**config.mk**
```make
export PLATFORM = asap7
export DESIGN_NAME = freoff_seq_flat
export DESIGN_NICKNAME = d
export VERILOG_FILES = /design/src/rtl/freoff_seq_if.sv /design/src/rtl/freoff_seq.sv /design/src/flat_wrapper.sv
export SDC_FILE = /design/constraint.sdc
export NUM_CORES = 1
export LEC_CHECK = 0
export BUFFER_PORTS_ARGS = -buffer_cell BUFx2_ASAP7_75t_R
export CAP_MARGIN = 40
export CORE_MARGIN = 0.5
export CORE_UTILIZATION = 45
export CORNER = WC
export CTS_BUF_LIST = BUFx4_ASAP7_75t_R
export CTS_CLUSTER_SIZE = 8
export DETAILED_ROUTE_END_ITERATION = 10
export PLACE_DENSITY = 0.63
export SYNTH_ARGS = -nofsm -noshare
export SYNTH_HDL_FRONTEND = slang
export SYNTH_SLANG_ARGS = --single-unit
```
**constraint.sdc**
```tcl
# times in ps, capacitances in fF
create_clock -name clk -period 500 [get_ports clk]
set_input_delay 50 -clock clk [delete_from_list [all_inputs] [get_ports clk]]
set_output_delay 50 -clock clk [all_outputs]
set_load 1 [all_outputs]
```
**src/rtl/freoff_seq_if.sv**
```systemverilog
// Handshake bundle between timing sync, the frequency-offset datapath and the sequencer.
// The sequencer uses the slave modport; the upstream/test side uses master.
interface freoff_seq_if;
  logic       ce;
  logic       sync_det;
  logic       stb_in;
  logic       est_rdy;
  logic       out_val;
  logic       est_ena;
  logic       comp_run;
  logic       sym_start;
  logic [7:0] sym_idx;
  logic       busy;
  logic       done;
  logic       err_tmo;

  modport master (
    output ce, sync_det, stb_in, est_rdy, out_val,
    input  est_ena, comp_run, sym_start, sym_idx, busy, done, err_tmo
  );

  modport slave (
    input  ce, sync_det, stb_in, est_rdy, out_val,
    output est_ena, comp_run, sym_start, sym_idx, busy, done, err_tmo
  );
endinterface

```
**src/rtl/freoff_seq.sv**
```systemverilog
// Frequency-offset estimate/compensate sequencer: IDLE -> EST -> COMP -> FLUSH -> IDLE.
// Optional macro FREOFF_SEQ_RESYNC_EN: sync_det in COMP/FLUSH aborts via a one-cycle RESYNC state.
module freoff_seq #(
  parameter int unsigned SYM_LEN   = 2560,
  parameter int unsigned NUM_SYM   = 8,
  parameter int unsigned EST_TMO   = 256,
  parameter int unsigned FLUSH_LEN = 32
) (
  input logic        clk,
  input logic        rst,
  freoff_seq_if.slave bus
);

  localparam int unsigned SmpW = (SYM_LEN > 1) ? $clog2(SYM_LEN) : 1;
  localparam int unsigned TmoW = (EST_TMO > 1) ? $clog2(EST_TMO) : 1;
  localparam int unsigned FlsW = (FLUSH_LEN > 1) ? $clog2(FLUSH_LEN) : 1;

  localparam logic [SmpW-1:0] SmpLast = SmpW'(SYM_LEN - 1);
  localparam logic [TmoW-1:0] TmoLast = TmoW'(EST_TMO - 1);
  localparam logic [FlsW-1:0] FlsLast = FlsW'(FLUSH_LEN - 1);
  localparam logic [7:0]      SymLast = 8'(NUM_SYM - 1);

  typedef enum logic [2:0] {
    StIdle,
    StEst,
    StComp,
    StFlush
`ifdef FREOFF_SEQ_RESYNC_EN
    , StResync
`endif
  } state_e;

  state_e          state_q;
  logic [SmpW-1:0] smp_cnt_q;
  logic [TmoW-1:0] tmo_cnt_q;
  logic [FlsW-1:0] flush_cnt_q;
  logic            est_ena_q;
  logic            comp_run_q;
  logic            sym_start_q;
  logic [7:0]      sym_idx_q;
  logic            busy_q;
  logic            done_q;
  logic            err_tmo_q;

  always_ff @(posedge clk) begin
    if (!rst) begin
      state_q     <= StIdle;
      smp_cnt_q   <= '0;
      tmo_cnt_q   <= '0;
      flush_cnt_q <= '0;
      est_ena_q   <= 1'b0;
      comp_run_q  <= 1'b0;
      sym_start_q <= 1'b0;
      sym_idx_q   <= '0;
      busy_q      <= 1'b0;
      done_q      <= 1'b0;
      err_tmo_q   <= 1'b0;
    end else begin
      // Pulses last one clk even when ce stalls the FSM.
      sym_start_q <= 1'b0;
      done_q      <= 1'b0;
      if (bus.ce) begin
        unique case (state_q)
          StIdle: begin
            if (bus.sync_det) begin
              state_q   <= StEst;
              est_ena_q <= 1'b1;
              busy_q    <= 1'b1;
              err_tmo_q <= 1'b0;
              tmo_cnt_q <= '0;
            end
          end
          StEst: begin
            tmo_cnt_q <= tmo_cnt_q + 1'b1;
            if (bus.est_rdy) begin
              state_q    <= StComp;
              comp_run_q <= 1'b1;
              smp_cnt_q  <= '0;
              sym_idx_q  <= '0;
            end else if (tmo_cnt_q == TmoLast) begin
              state_q   <= StIdle;
              est_ena_q <= 1'b0;
              busy_q    <= 1'b0;
              err_tmo_q <= 1'b1;
            end
          end
          StComp: begin
`ifdef FREOFF_SEQ_RESYNC_EN
            if (bus.sync_det) begin
              state_q    <= StResync;
              est_ena_q  <= 1'b0;
              comp_run_q <= 1'b0;
              sym_idx_q  <= '0;
              smp_cnt_q  <= '0;
            end else
`endif
            if (bus.stb_in) begin
              sym_start_q <= (smp_cnt_q == '0);
              if (smp_cnt_q == SmpLast) begin
                smp_cnt_q <= '0;
                if (sym_idx_q == SymLast) begin
                  state_q     <= StFlush;
                  flush_cnt_q <= '0;
                end else begin
                  sym_idx_q <= sym_idx_q + 8'd1;
                end
              end else begin
                smp_cnt_q <= smp_cnt_q + 1'b1;
              end
            end
          end
          StFlush: begin
`ifdef FREOFF_SEQ_RESYNC_EN
            if (bus.sync_det) begin
              state_q    <= StResync;
              est_ena_q  <= 1'b0;
              comp_run_q <= 1'b0;
              sym_idx_q  <= '0;
              smp_cnt_q  <= '0;
            end else
`endif
            if (bus.out_val) begin
              if (flush_cnt_q == FlsLast) begin
                state_q    <= StIdle;
                done_q     <= 1'b1;
                est_ena_q  <= 1'b0;
                comp_run_q <= 1'b0;
                sym_idx_q  <= '0;
                busy_q     <= 1'b0;
              end else begin
                flush_cnt_q <= flush_cnt_q + 1'b1;
              end
            end
          end
`ifdef FREOFF_SEQ_RESYNC_EN
          StResync: begin
            // est_ena was low for this cycle, so the datapath sees a fresh rising edge.
            state_q   <= StEst;
            est_ena_q <= 1'b1;
            tmo_cnt_q <= '0;
          end
`endif
          default: state_q <= StIdle;
        endcase
      end
    end
  end

  assign bus.est_ena   = est_ena_q;
  assign bus.comp_run  = comp_run_q;
  assign bus.sym_start = sym_start_q;
  assign bus.sym_idx   = sym_idx_q;
  assign bus.busy      = busy_q;
  assign bus.done      = done_q;
  assign bus.err_tmo   = err_tmo_q;

endmodule

```
**src/flat_wrapper.sv**
```systemverilog
// flat-port wrapper written by rule: the top's interface ports become plain ports
module freoff_seq_flat 
#(
  parameter int unsigned SYM_LEN   = 2560,
  parameter int unsigned NUM_SYM   = 8,
  parameter int unsigned EST_TMO   = 256,
  parameter int unsigned FLUSH_LEN = 32
)
  (clk, rst, bus_ce, bus_sync_det, bus_stb_in, bus_est_rdy, bus_out_val, bus_est_ena, bus_comp_run, bus_sym_start, bus_sym_idx, bus_busy, bus_done, bus_err_tmo);
  freoff_seq_if bus_i ();
  input logic clk;
  input logic rst;
  input wire logic [$bits(bus_i.ce)-1:0] bus_ce;
  input wire logic [$bits(bus_i.sync_det)-1:0] bus_sync_det;
  input wire logic [$bits(bus_i.stb_in)-1:0] bus_stb_in;
  input wire logic [$bits(bus_i.est_rdy)-1:0] bus_est_rdy;
  input wire logic [$bits(bus_i.out_val)-1:0] bus_out_val;
  output wire logic [$bits(bus_i.est_ena)-1:0] bus_est_ena;
  output wire logic [$bits(bus_i.comp_run)-1:0] bus_comp_run;
  output wire logic [$bits(bus_i.sym_start)-1:0] bus_sym_start;
  output wire logic [$bits(bus_i.sym_idx)-1:0] bus_sym_idx;
  output wire logic [$bits(bus_i.busy)-1:0] bus_busy;
  output wire logic [$bits(bus_i.done)-1:0] bus_done;
  output wire logic [$bits(bus_i.err_tmo)-1:0] bus_err_tmo;
  assign bus_i.ce = bus_ce;
  assign bus_i.sync_det = bus_sync_det;
  assign bus_i.stb_in = bus_stb_in;
  assign bus_i.est_rdy = bus_est_rdy;
  assign bus_i.out_val = bus_out_val;
  assign bus_est_ena = bus_i.est_ena;
  assign bus_comp_run = bus_i.comp_run;
  assign bus_sym_start = bus_i.sym_start;
  assign bus_sym_idx = bus_i.sym_idx;
  assign bus_busy = bus_i.busy;
  assign bus_done = bus_i.done;
  assign bus_err_tmo = bus_i.err_tmo;
  freoff_seq #(.SYM_LEN(SYM_LEN), .NUM_SYM(NUM_SYM), .EST_TMO(EST_TMO), .FLUSH_LEN(FLUSH_LEN)) u_core (.clk(clk), .rst(rst), .bus(bus_i));
endmodule
```
==> flow_summary.ini <==
[synthesis]
synthArstFlopShare = 0
synth_flop_cell = DFFHQNx1
yosysTopAreaCellShare = 0.3160
synth_top_area_cell = DFFHQNx1
syn_area_um2 = 36.92
yosysSeqAreaShare = 0.3160
synth_commonest_cells = 40 x DFFHQNx1, 40 x INVx1, 20 x OR3x1, 17 x AND3x1, 17 x OA21x2
yosysWarnings = 1
synthCells = 304
avgSynthCellArea_um2 = 0.1214
synth_cell_types = 39
syn-num-nets = 311
ys_ff_latch = 40
netlist_top_cells_area = DFFHQNx1 32%, INVx1 4.7%, OR3x1 4.7%, OA21x2 4.7%, AND3x1 4.0%

[timing]
period_minus_slack_ps = 461.7
whs_ps = 8.216
skew_ps = 5.674
fin_ws_ps = 38.31
tns_ps = 0
final_max_slew_viol_count = 0
relSlewSlack = 0.4598
setup_violations = 0
post-route-period-util = 0.9234
rsz0062_at_grt = false
hold_violations = 0
max_freq_mhz = 2166
tightest_slew_ps = 172.9

[layout]
fin_nets = 319
syn_to_final_growth_pct = 5.765
fillers = 444
drive_gt1_frac = 0.3355
diodes = 0

[hold_path]
worstHoldPathCells = 2
hold_class = input pin to flip-flop
hold_end = u_core.bus.done
holdCritStartpoint = bus_out_val

[worst_setup_path]
cp.required_ps = 579
critPathLaunchType = flip-flop
crit_start = u_core.smp_cnt_q[7]
r2r_slack_ps = 38
path_max_fanout = 7
worstRegToRegCells = 5
r2r-end = u_core.bus.sym_idx[6]
cp.arrival_ps = 541
timing.rr.start = u_core.smp_cnt_q[7]
end_kind = flip-flop
critPathKind = flip-flop to flip-flop

[pwr]
powerDensity_nw_per_um2 = 3862
internal_power_mw = 0.1045
seqPwrFrac = 0.510
p_sw_frac = 0.3041
p_leak_nw = 485.2
combinationalPowerShare = 0.216
p_clk_frac = 0.275
ir_drop_uv = 988.9
finalPower_mw = 0.1508
power_switching_mw = 0.04585

[grt]
gr-usage-all-layers = 0.08678
grt_first_pass_wirelength_mm = 1.137
grt_pass1_vias = 2535
grt_max_degree = 28
grt_overflow = 0

[clock_tree]
clock-sinks = 40
cts_buffer_depth = 2
cts_resized = 0
clk_latency_ps = 82
postCtsHoldBufs = 0
cts_tree = done
cts_setup_buffers = 0
root_buffer = BUFx4
cts_buffers = 5
clk_pin_slew_worst_paths_ps = 37
htreeDepth = 2

[floorplanning]
rows = 33
start_util = 0.4622
die_width_um = 10.06
core_area_um2 = 79.87
ios = 21
die_height_um = 10.06
die-area_um2 = 101.1

[place]
hpwl_um = 492.8
gp_congestion = 0.5273
dpl_worst_slack_ps = 46.77
port_buffers = 20

[route]
drt-pass1-iter-count = 2
vias = 2709
drc = 0
wl_per_cell_um = 1.805
drt_iter0_drc = 76
drt_wl_total_um = 684
viasPerCell = 7.148
ant_nets = 0

[run_status]
status = finished, final reports clean

[flow_run]
maxCapViolations = 0
==> worst max path at each step <==
| stage | endpoint | slack, ps | depth (start not counted) |
|---|---|---|---|
| after global placement | u_core.bus.sym_idx[6] | 51 | 5 |
| after global routing | u_core.bus.sym_idx[6] | 27 | 5 |
| final | u_core.bus.sym_idx[6] | 38 | 5 |
| after detailed placement | u_core.bus.sym_idx[6] | 47 | 5 |
| after CTS | u_core.bus.sym_idx[6] | 42 | 5 |
| after floorplan | u_core.bus.sym_idx[6] | 23 | 8 |
==> registers in the layout (all words and copies together) (netlist names) <==
| name | count |
|---|---|
| u_core.bus.busy | 1 |
| u_core.tmo_cnt_q | 8 |
| u_core.bus.sym_idx | 8 |
| u_core.bus.sym_start | 1 |
| u_core.bus.done | 1 |
| u_core.smp_cnt_q | 12 |
| u_core.bus.comp_run | 1 |
| u_core.state_q | 2 |
| u_core.bus.err_tmo | 1 |
| u_core.flush_cnt_q | 5 |
==> cell type report <==
cell class / instances / area, um^2 / area share
multi-input cells: 195 / 20.78 / 0.5321
inverters: 41 / 1.852 / 0.04742
clock inverters: 3 / 0.1895 / 0.004854
well taps: 66 / 1.925 / 0.04929
clock buffers: 5 / 0.5103 / 0.01307
flip-flops and latches: 40 / 11.66 / 0.2987
repair buffers: 29 / 2.129 / 0.05452
==> power by group through the flow <==
stage | Combinational (mW) | Clock, mW | Sequential, mW
6_report | 0.0325 | 0.0414 | 0.0768
5_1_grt | 0.0339 | 0.0442 | 0.0768
4_1_cts | 0.0324 | 0.0420 | 0.0768
3_5_place_dp | 0.0323 | 0 | 0.0800
3_3_place_gp | 0.0323 | 0 | 0.0800
2_1_floorplan | 0.0304 | 0 | 0.0804
==> logic make-up after synthesis <==
| family | Yosys count | share of synthesized area |
|---|---|---|
| AO/OA/AOI/OAI | 69 | 0.2310 |
| AND/OR/NAND/NOR | 125 | 0.3274 |
| flip-flops | 40 | 0.3160 |
| XOR/XNOR | 1 | 0.004344 |
| buffers and inverters | 69 | 0.1212 |
==> placed cells by master (no fill, tap or decap), types with 5 or more instances in the layout <==
| cell type | n |
|---|---|
| AND2x2 | 15 |
| AND3x1 | 17 |
| AND4x1 | 12 |
| AND5x1 | 6 |
| AO21x1 | 8 |
| AO32x1 | 8 |
| AOI21x1 | 6 |
| BUFx2 | 28 |
| BUFx4 | 5 |
| DFFHQNx1 | 40 |
| INVx1 | 40 |
| NAND2x1 | 10 |
| NOR2x1 | 11 |
| OA211x2 | 11 |
| OA21x2 | 17 |
| OAI21x1 | 6 |
| OR2x2 | 7 |
| OR3x1 | 20 |
| OR4x1 | 11 |
==> layer usage <==
metal	up-vias	routed length, um	global-route usage
M2	1477	281	0.1998
M1	1103	-	-
M5	0	13	0.02109
M7	-	0	0
M6	0	0	0
M3	106	357	0.1820
M4	23	31	0.01667
==> through the flow <==
stage / cell area (um^2) / cells / utilization
6_report: 39.05 / 379 / 0.4889
5_1_grt: 39.05 / 379 / 0.4889
4_1_cts: 39.05 / 379 / 0.4889
3_5_place_dp: 38.35 / 371 / 0.4801
3_3_place_gp: 38.35 / 371 / 0.4801
2_1_floorplan: 36.92 / 304 / -
==> worst max-delay path, stage by stage (launching register included) <==
cell and delay [ps]:
DFFHQNx1 106, OR4x2 88, OR4x1 79, AO221x1 82
OR3x1 56, AO32x1 47
Note: power is estimated with default switching activity, not from simulation.
